==> src/rtl/count_event_buffer.sv <==
// Watches a free-running count word, turns each value change into a {wrap, value}
// event and queues it in a first-word-fall-through FIFO behind a valid/ready port.
module count_event_buffer #(
  parameter int WIDTH = 4,
  parameter int DEPTH = 8,
  parameter int DROPW = 8
) (
  input  logic                       clk,
  input  logic                       rstn,
  input  logic [WIDTH-1:0]           count_in,
  input  logic                       sample_en,
  input  logic                       out_ready,
  output logic                       out_valid,
  output logic [WIDTH-1:0]           out_data,
  output logic                       out_wrap,
  output logic [$clog2(DEPTH):0]     level,
  output logic                       full,
  output logic                       overflow,
  output logic [DROPW-1:0]           drop_count
);

  localparam int AW = $clog2(DEPTH);
  localparam int LW = AW + 1;

  logic [WIDTH:0]     mem [DEPTH];
  logic [AW-1:0]      rd_ptr;
  logic [AW-1:0]      wr_ptr;
  logic [WIDTH-1:0]   prev_count;
  logic               prev_vld;
  logic               event_det;
  logic               pop;
  logic               push;
  logic               drop;

  assign out_valid = (level != '0);
  assign full      = (level == LW'(DEPTH));

  // Gate the head so an empty FIFO presents zeros rather than stale storage.
  assign out_data  = out_valid ? mem[rd_ptr][WIDTH-1:0] : '0;
  assign out_wrap  = out_valid ? mem[rd_ptr][WIDTH]     : 1'b0;

  assign event_det = sample_en && prev_vld && (count_in != prev_count);
  assign pop       = out_valid && out_ready;
  // A pop on the same edge frees a slot, so a full FIFO can still accept.
  assign push      = event_det && (!full || pop);
  assign drop      = event_det && full && !pop;

  // NOTE: storage is not reset; level gates every read, so stale entries are never seen.
  always_ff @(posedge clk) begin
    if (push) mem[wr_ptr] <= {(count_in < prev_count), count_in};
  end

  // NOTE: sequential state uses non-blocking assignments so every register sees pre-edge values.
  always_ff @(posedge clk) begin
    if (rstn) begin
      rd_ptr     <= '0;
      wr_ptr     <= '0;
      level      <= '0;
      prev_count <= '0;
      prev_vld   <= 1'b0;
      overflow   <= 1'b0;
      drop_count <= '0;
    end else begin
      if (sample_en) begin
        prev_count <= count_in;
        prev_vld   <= 1'b1;
      end
      if (push) wr_ptr <= wr_ptr + 1'b1;
      if (pop)  rd_ptr <= rd_ptr + 1'b1;
      case ({push, pop})
        2'b10:   level <= level + 1'b1;
        2'b01:   level <= level - 1'b1;
        default: level <= level;
      endcase
      if (drop) begin
        overflow <= 1'b1;
        if (drop_count != '1) drop_count <= drop_count + DROPW'(1);
      end
    end
  end

endmodule

==> config.mk <==
export PLATFORM = asap7
export DESIGN_NAME = count_event_buffer
export DESIGN_NICKNAME = d
export VERILOG_FILES = /design/src/rtl/count_event_buffer.sv
export SDC_FILE = /design/constraint.sdc
export NUM_CORES = 1
export LEC_CHECK = 0
export BUFFER_PORTS_ARGS = -buffer_cell BUFx2_ASAP7_75t_R
export CORE_MARGIN = 0.75
export CORE_UTILIZATION = 60
export CORNER = WC
export DETAILED_ROUTE_END_ITERATION = 8
export PLACE_DENSITY = 0.9
export SYNTH_ARGS = -nofsm -noshare
export SYNTH_HDL_FRONTEND = slang
export SYNTH_SLANG_ARGS = --single-unit
==> constraint.sdc <==
# times in ps, capacitances in fF
create_clock -name clk -period 510 [get_ports clk]
set_clock_uncertainty 15 [all_clocks]
set_input_delay 76.5 -clock clk [delete_from_list [all_inputs] [get_ports clk]]
set_output_delay 76.5 -clock clk [all_outputs]
set_load 0.5 [all_outputs]
## Word level (Yosys, flattened, before mapping)

Memory sizes are Yosys's and may differ from the RTL's. A register that Yosys moved wholly into a read port is not among the register bits.
Cells that the tools add are included.

| word-level totals | value |
|---|---|
| memory bits (writable) | 40 |
| word-level logic and storage cells | 38 |
| input bits | 8 |
| output and inout port bits | 20 |
| register bits after elaboration | 24 |
| memories | 1 |

Memory list:

| name | depth | bits a word | read ports | clocked after Yosys merged registers in | wr ports | RTL line | RTL |
|---|---|---|---|---|---|---|---|
| mem | 8 | 5 | 1 | 1 | 1 | 25 | `logic [WIDTH:0] mem [DEPTH];` |

| cells by class | value |
|---|---|
| muxes and demuxes | 7 |
| eq/ne operators | 5 |
| magnitude comparators | 1 |
| add/subtract/negate cells | 5 |
| reduce and logical (&&, ||, !) cells | 12 |

Operators with widths:

| operator | count |
|---|---|
| adder 8 x 1 -> 8 bit (second input constant) | 1 |
| inequality test 8 bit (second input constant) | 1 |
| one-hot mux 4 bit (2 select lines) | 1 |
| adder 3 x 1 -> 3 bit (second input constant) | 2 |
| logical AND 1 bit | 6 |
| 2-to-1 mux 3 bit | 2 |
| adder 4 x 1 -> 4 bit (second input constant) | 1 |
| equality test 4 bit (second input constant) | 1 |
| < comparator 4 bit | 1 |
| 2-to-1 mux 4 bit | 1 |
| inequality test 4 bit | 1 |
| nonzero test 4 bit | 1 |
| subtractor 4 x 1 -> 4 bit (second input constant) | 1 |
| 2-to-1 mux 1 bit | 3 |
| equality test 2 x 1 -> 1 bit (second input constant) | 1 |
| equality test 2 bit (second input constant) | 1 |
| zero test 1 bit | 2 |
| AND reduction 2 bit | 1 |
| nonzero test 2 bit | 1 |
| logical OR 1 bit | 1 |

## Depth between registers and ports, before layout

Gate-level depths: netlist (run 1).

| depth | value |
|---|---|
| word-level depth | 6 |
| mapped depth | 9 |
| gate-level depth less buffers | 8 |

## Worst setup path after synthesis (run 1)

OpenSTA, ideal clock, no wires.

| timing | value |
|---|---|
| path type | register to register |
| start point | reg prev_count[2] |
| end point | reg level[2] |
| buffers on the path | 1 |
| stages on the path, launching flop included | 10 |
| data arrival time | 466.9 ps |
| library setup time | 9.3 ps |
| clock period less this slack | 491.1 ps |
| required time | 485.7 ps |
| path slack | 18.9 ps |
| cell sequence | DFFHQNx1 -> XNOR2x2 -> OR5x1 -> BUFx6f -> AO21x1 -> INVx2 -> FAx1 -> AND2x2 -> AO22x1 -> AO21x1 |

| on the way | value |
|---|---|
| cells in the longest elaborated chain, start to end | 5 |
| elaborated cells between the ends (all ways) | 7 |
| those cells by class | eq/ne (3); mux (1); reduce/logical (3) |

RTL lines:

| element | RTL line | RTL |
|---|---|---|
| start, declared | 28 | `logic [WIDTH-1:0] prev_count;` |
| start signal, assigned | 65 | `prev_count <= count_in;` |
| inequality test 4 bit (*) | 42 | `assign event_det = sample_en && prev_vld && (count_in != prev_count);` |
| logical AND 1 bit (*) | 42 |  |
| logical AND 1 bit (*) | 45 | `assign push = event_det && (!full \|\| pop);` |
| equality test 2 x 1 -> 1 bit or equality test 2 bit (tied branches) | 70 | `case ({push, pop})` |
| one-hot mux 4 bit (2 select lines) or nonzero test 2 bit (tied branches) | - |  |
| end signal, assigned | 71 | `2'b10: level <= level + 1'b1;` |
| end signal, assigned | 72 | `2'b01: level <= level - 1'b1;` |
| end signal, assigned | 73 | `default: level <= level;` |
| end, declared | 16 | `output logic [$clog2(DEPTH):0] level,` |

Every way passes the cells marked *; elsewhere a longest branch is shown, timed or not.
A chain may end at the register's enable or synchronous reset.

==> results.cfg, run 1 <==
[min_path]
hp-class = input pin to register
worstHoldStart = rstn

[die]
io_pins = 28
dieArea_um2 = 114
die_x_um = 10.7
num_rows = 33
die_h_um = 10.7
start_util = 0.622
core-area_um2 = 81.3

[synth]
syn_inst = 400
synth-async-reset-ratio = 0
yosysMostFrequentCell = DFFHQNx1
synth_area_um2 = 50.6
ys_seq_area_frac = 0.386
synth_nets = 409
ys.warnings.count = 1
synth_area_leaders = DFFHQNx1 (39%), NAND2x1 (9.2%), OA21x2 (6.9%)
synth_flop_cell = DFFHQNx1
synth_top_area_frac = 0.386
synth_common_cells = DFFHQNx1 (67), NAND2x1 (53), INVx1 (47)
ys_ff_latch = 67
ys_types = 40
syn_avg_cell_area_um2 = 0.126
synth_top_cell_by_area = DFFHQNx1

[layout]
regArea_um2 = 19.6
syn2layout_area_growth_pct = 10.5
layout-drive-gt1-share = 0.385
layout.nets = 439
multi_input_area_um2 = 26.7
nFillCells = 373
final_cells = 500
antennaDiodeCount = 0

[global_routing]
grt_max_degree = 41
first_global_vias = 3218
grt.total_usage = 0.0987
grt_pass1_wl_mm = 1.45
grt_overflow = 0

[sta]
min_period_ps = 525
finalHoldViolations = 0
postLayoutSetupSlackWorst_ps = -15.5
maxClockFrequency_ghz = 1.90
tightest_slew_ps = 196
slew_violations = 0
setup_viol = 5
whs_ps = 14.3
fin_crit_sh = 1.03
slew_headroom = 0.386
grt_setup_unrepaired = yes

[critical_path]
critPathKind = register to output pin
regToRegStartpoint = prev_count[3]
cp-end-kind = output pin
startpoint_type = register
cp_max_fo = 40
cp_data_arrival_time_ps = 434
crit_required_ps = 419

[cts]
path_clk_slew_ps = 52
cts_sinks = 67
cts_root_buf = BUFx2
cts_buffer_depth = 2
clk_latency_ps = 96
cts_buffers = 9
cts_tree = done
htree_levels = 3

[drt]
routed_wl_um = 856
drtIter0Drc = 63
routedWlPerCell_um = 1.71
vias = 3478
drc_errors = 0
ant_nets = 0
routed_via_density = 6.96
first_pass_iters = 3

[power_and_ir_drop]
power.total_mw = 0.357
clock_power_share = 0.282
p_switching_mw = 0.102
leakage_nw = 694
p_per_area_nw_per_um2 = 6390
pwr-share-seq = 0.421
intPower_mw = 0.254
swShare = 0.287
combPwrFrac = 0.297
max-vdd-ir-drop_v = 0.00258

[placement]
portBuffers = 27
dp_hpwl_um = 610
placed_cells = 483
place.gp.congestion = 0.554

[run_status]
failed_checks = negative setup slack
status = finished with violations

[flow_run]
drv_cap = 0
## power by group through the flow
stage               Combinational, mW  Sequential, mW  Clock (mW)
floorplan                      0.0858           0.155           0
global placement                0.102           0.155           0
detailed placement              0.103           0.155           0
CTS                             0.105           0.150       0.101
global route                    0.111           0.151       0.105
finish                          0.106           0.150       0.101
## final timing paths
path | to | slack [ps] | cells past startpoint
max | out_data[2] | -15 | 6
min | drop_count[7] | 14 | 3
max reg2reg | level[1] | 25 | 8
min reg2reg | drop_count[7] | 73 | 1
## through the flow
| stage | TNS (ps) | area [µm²] | utilization | setup slack (ps) |
|---|---|---|---|---|
| finish | -64.0 | 55.9 | 0.687 | -15.5 |
| global route | -112 | 55.9 | 0.687 | -23.5 |
| CTS | -11.2 | 55.8 | 0.686 | -2.88 |
| detailed placement | 0 | 53.5 | 0.658 | 33.4 |
| global placement | 0 | 53.5 | 0.658 | 42.7 |
| floorplan | 0 | 50.6 | - | 18.9 |
## layout make-up
class                      instances  share of cell area
clock buffer                      14              0.0352
clock inverter                     1             0.00130
inverter                          48              0.0378
multi-input combinational        259               0.478
sequential                        67               0.350
tap                               66              0.0344
timing repair buffer              45              0.0631
## placed cells by master (no fill, tap or decap), types with 7 or more instances in the layout
master     n
OR3x1     28
OR2x2      7
INVx1     47
NOR2x1    10
DFFHQNx1  66
OA211x2   27
NAND2x1   53
AND2x2    10
AND3x1    23
BUFx2     53
OA21x2    34
AO21x1    14
## repair_timing
item,in CTS,in global routing
gates resized for setup,3,1
gates cloned,0,0
setup buffers,0,0
endpoints found under the hold margin,5,1
endpoints found under the setup margin,5,5
hold buffers,1,1
## sequential cells by signal, summed over array words and instances (netlist names), named ones only
name        count
prev_vld        1
prev_count      4
level           4
mem            40
wr_ptr          3
rd_ptr          3
overflow        1
drop_count      8
## worst max-delay path, cell delays in order, from the launching register on
cell and delay [ps]:
DFFHQNx2 99, BUFx16f 43, NAND2x1 20, OA211x2 58, OR3x1 44, AND3x1 29, BUFx2 29
## routing by layer
layer	vias up	wire, µm	track usage
M1	1395	-	-
M2	1859	340	0.224
M3	197	430	0.200
M4	27	68	0.0292
M5	0	16	0.0255
M6	0	0	0
M7	-	0	0
## logic make-up (layout without fill, tap and decap cells)
| logic type | Yosys count | in the layout | synth area share |
|---|---|---|---|
| xor gates and xnor gates | 10 | 10 | 0.0323 |
| AOI/OAI and AO/OA | 95 | 95 | 0.205 |
| and+or+nand+nor | 151 | 151 | 0.282 |
| adders and majority gates | 3 | 3 | 0.00922 |
| buffers and inverters | 74 | 108 | 0.0853 |
| DFF | 67 | 67 | 0.386 |
No activity file was read; power rests on OpenSTA's default activity.
==> run 2: changes to the inputs <==
==> config.mk (replaced) <==
export PLATFORM = asap7
export DESIGN_NAME = count_event_buffer
export DESIGN_NICKNAME = d
export VERILOG_FILES = /design/src/rtl/count_event_buffer.sv
export SDC_FILE = /design/constraint.sdc
export NUM_CORES = 1
export LEC_CHECK = 0
export CORE_MARGIN = 0.75
export CORE_UTILIZATION = 63
export CORNER = WC
export DETAILED_ROUTE_END_ITERATION = 8
export DONT_BUFFER_PORTS = 1
export PLACE_DENSITY = 0.9
export SKIP_CTS_REPAIR_TIMING = 1
export SYNTH_ARGS = -nofsm -noshare
export SYNTH_HDL_FRONTEND = slang
export SYNTH_SLANG_ARGS = --single-unit
==> results.cfg, run 2 (synthesis gave the netlist of run 1 again) <==
[power_and_ir_drop]
p_switching_mw = 0.0976
clock_power_share = 0.282
leakage_nw = 644
p_per_area_nw_per_um2 = 6340
pwr-share-seq = 0.442
max-vdd-ir-drop_v = 0.00243
swShare = 0.286
combPwrFrac = 0.275
intPower_mw = 0.243

[drt]
ant_nets = 0
first_pass_iters = 4
routed_via_density = 7.16
drtIter0Drc = 96
drc_errors = 0
vias = 3396
routedWlPerCell_um = 1.75
routed_wl_um = 831

[placement]
dpl_worst_slack_ps = 39.8
portBuffers = 0
dp_hpwl_um = 596
place.gp.congestion = 0.587
dpl-instance-area_um2 = 51.0
placed_cells = 447

[die]
die_h_um = 10.5
dieArea_um2 = 109
die_x_um = 10.5
core-area_um2 = 77.0
start_util = 0.657
num_rows = 32
io_pins = 28

[cts]
cts_root_buf = BUFx2
clk_latency_ps = 94
htree_levels = 3
cts_tree = done
path_clk_slew_ps = 52
cts_sinks = 67
cts_buffer_depth = 2
cts_buffers = 9

[sta]
grt_setup_unrepaired = no
finalHoldViolations = 0
setup_viol = 0
min_period_ps = 495
tightest_slew_ps = 208
fin_crit_sh = 0.971
postLayoutSetupSlackWorst_ps = 14.6
slew_headroom = 0.350
slew_violations = 0
maxClockFrequency_ghz = 2.02

[layout]
top_regs = mem (40), drop_count (8)
layout.nets = 414
layout_common_cells = DFFHQNx1 (66), NAND2x1 (53), INVx1 (47)
largest_reg_flops = 40
fin_util = 0.699
antennaDiodeCount = 0
regMostFlops = mem
syn2layout_area_growth_pct = 6.40
final_cell_area_um2 = 53.8
final_common_cell = DFFHQNx1
final_cells = 474
layout-drive-gt1-share = 0.349

[global_routing]
first_global_vias = 3063
grt_pass1_wl_mm = 1.37
grt_max_degree = 35
grt_overflow = 0
grt.total_usage = 0.0954

[critical_path]
cp_max_fo = 34
cp_data_arrival_time_ps = 404
crit_required_ps = 419
cp-end-kind = output pin
critPathKind = register to output pin
startpoint_type = register

[flow_run]
drv_cap = 0

[run_status]
status = completed

[min_path]
hp-class = input pin to register
[run 2: cell types whose count changed in the layout (fill, tap and decap cells not counted)]
cell     before  now
BUFx4f        2    1
BUFx2        53   29
BUFx16f       1    0
BUFx10        1    4
BUFx24        2    1
[run 2: through the flow]
stage / total power, mW / setup TNS, ps / hold slack, ps
3_3_place_gp: 0.245 / 0 / 53.6
3_5_place_dp: 0.246 / 0 / 53.6
4_1_cts: 0.338 / -91.5 / -59.2
2_1_floorplan: 0.240 / 0 / 69.4
6_report: 0.341 / 0 / 6.66
5_1_grt: 0.351 / 0 / 2.05
[run 2: path summary, 6_finish.rpt]
kind                 start          end  slack (ps)  cells past startpoint
min reg2reg      mem[3][4]    mem[3][4]          82                      2
min              out_ready     overflow           7                      4
max reg2reg  prev_count[0]     level[1]          27                      8
max               register  out_data[1]          15                      5
[run 2: area by class of cell]
class,instances,area [µm²]
flip-flops and latches,67,19.6
repair buffers,20,1.59
fillers,363,23.2
multi-input cells,259,26.7
clock inverters,1,0.0729
inverters,48,2.11
clock buffers,15,1.90
well taps,64,1.87
[run 2: worst max-delay path, stage by stage (launching register included)]
cell and delay [ps]:
DFFHQNx2 96, BUFx10 50, NAND2x1 19, OA211x2 61
OR3x1 46, AND3x1 27
[run 2: metal layers]
layer	track usage	wire length, µm
M7	0	0
M6	0	0
M5	0.0241	20
M4	0.0323	84
M3	0.197	419
M2	0.209	306
[run 2: power groups by stage]
stage	logic [mW]	clock network, mW	registers [mW]
global route	0.0989	0.100	0.152
floorplan	0.0858	0	0.155
finish	0.0939	0.0962	0.151
detailed placement	0.0892	0	0.157
CTS	0.0896	0.0963	0.152
global placement	0.0882	0	0.157
==> run 3: changes to the inputs <==
--- a/config.mk
+++ b/config.mk
@@ -6,11 +6,11 @@
 export NUM_CORES = 1
 export LEC_CHECK = 0
 export CORE_MARGIN = 0.75
-export CORE_UTILIZATION = 63
+export CORE_UTILIZATION = 68
 export CORNER = WC
 export DETAILED_ROUTE_END_ITERATION = 8
 export DONT_BUFFER_PORTS = 1
-export PLACE_DENSITY = 0.9
+export PLACE_DENSITY = 0.95
 export SKIP_CTS_REPAIR_TIMING = 1
 export SYNTH_ARGS = -nofsm -noshare
 export SYNTH_HDL_FRONTEND = slang
==> constraint.sdc (replaced) <==
# times in ps, capacitances in fF
create_clock -name clk -period 618 [get_ports clk]
set_clock_uncertainty 15 [all_clocks]
set_input_delay 92.7 -clock clk [delete_from_list [all_inputs] [get_ports clk]]
set_output_delay 92.7 -clock clk [all_outputs]
set_load 0.5 [all_outputs]
==> results.cfg, run 3 (synthesis gave the netlist of run 1 again) <==
[run_status]
status = completed

[layout]
syn2layout_area_growth_pct = 4.38
final_common_cell = DFFHQNx1
top_regs = mem (40), drop_count (8)
layout-drive-gt1-share = 0.336
fin_util = 0.735
nFillCells = 346
layout.nets = 406
largest_reg_flops = 40
antennaDiodeCount = 0
layout_common_cells = DFFHQNx1 (66), NAND2x1 (53), INVx1 (47)
regMostFlops = mem

[critical_path]
cpPeakStageDelay_ps = 149
worst-path-stages = 5
cp_data_arrival_time_ps = 474
cp_top_family = flip-flops
reg2regPathDepth = 8
critPathKind = register to output pin
regToRegStartpoint = level[0]
cp_num_buf_inv = 1
cp-end-kind = output pin
reg2reg_to = level[2]
path_cells = BUFx6f, NAND2x1, OA211x2, OR3x1, AND3x1
crit_required_ps = 510
reg2reg_slack_ps = 115
startpoint_type = register
cp_max_fo = 24
crit_slowest_cell = DFFHQNx2

[global_routing]
grt.total_usage = 0.108
grt_overflow = 0
grt_pass1_wl_mm = 1.39
grt_max_degree = 25
first_global_vias = 3052

[die]
die_h_um = 10.1
num_rows = 31
die_x_um = 10.1
core-area_um2 = 71.9
start_util = 0.704
io_pins = 28
dieArea_um2 = 103

[sta]
min_period_ps = 582
tightest_slew_ps = 197
setup_tns_ps = 0
slew_violations = 0
setup_viol = 0
finalHoldViolations = 0
fin_crit_sh = 0.942
maxClockFrequency_ghz = 1.72
slew_headroom = 0.384
grt_setup_unrepaired = no

[drt]
drc_errors = 0
routed_wl_um = 870
vias = 3330
routedWlPerCell_um = 1.88
ant_nets = 0
first_pass_iters = 4
routed_via_density = 7.18
drtIter0Drc = 69

[power_and_ir_drop]
max-vdd-ir-drop_v = 0.00198
p_per_area_nw_per_um2 = 5120
leakage_nw = 623
power.total_mw = 0.270

[cts]
clk_latency_ps = 96
cts_buffer_depth = 2
htree_levels = 3
cts_buffers = 9
cts_sinks = 67
cts_tree = done
path_clk_slew_ps = 54
cts_root_buf = BUFx2

[placement]
portBuffers = 0
dp_hpwl_um = 607
place.gp.congestion = 0.584

[min_path]
worstHoldStart = out_ready
hold_path_end = level[3]
hp-class = input pin to register
min_path_cells = 3

[flow_run]
drv_cap = 0
-- run 3: final cells by class --
| type | count | area, µm² | share of cell area |
|---|---|---|---|
| Timing Repair Buffer | 12 | 0.948 | 0.0179 |
| Clock buffer | 14 | 1.50 | 0.0284 |
| Clock inverter | 2 | 0.146 | 0.00276 |
| Inverter | 48 | 2.11 | 0.0400 |
| Tap cell | 62 | 1.81 | 0.0342 |
| Sequential cell | 67 | 19.6 | 0.370 |
| Multi-Input combinational cell | 259 | 26.7 | 0.506 |
-- run 3: worst max path at each step --
stage / endpoint / slack [ps] / start
after floorplan: level[2] / 127 / prev_count[2]
after detailed placement: level[2] / 132 / level[0]
after global routing: out_data[0] / 18 / register
after CTS: out_data[0] / 37 / register
final: out_data[0] / 36 / register
after global placement: level[2] / 141 / level[0]
-- run 3: metal layers --
layer	wire (µm)	share of wire	up-vias	track usage
M6	0	0	0	0
M3	439	0.50	204	0.216
M1	-	-	1332	-
M7	0	0	-	0
M5	20	0.023	0	0.0313
M4	83	0.095	30	0.0329
M2	326	0.37	1764	0.245
-- run 3: worst min-delay path, cell delays in order --
cell and delay [ps]:
OR4x1 16, NAND2x1 10, AND3x1 23
-- run 3: power by group --
| group | switching, mW | leakage [nW] | internal [mW] |
|---|---|---|---|
| Clock | 0.0356 | 27.1 | 0.0330 |
| Combinational | 0.0343 | 400 | 0.0388 |
| Sequential | 0.0118 | 197 | 0.116 |
-- run 3: per-stage QoR --
stage                     setup slack (ps)  std cells  instance area, µm²  hold slack [ps]
after detailed placement               132        438                50.4             69.8
after floorplan                        127        400                50.6             69.4
after global placement                 141        438                50.4             69.6
final                                 35.9        464                52.8             2.75
after CTS                             36.8        454                52.1            -43.3
after global routing                  17.5        464                52.8            0.842
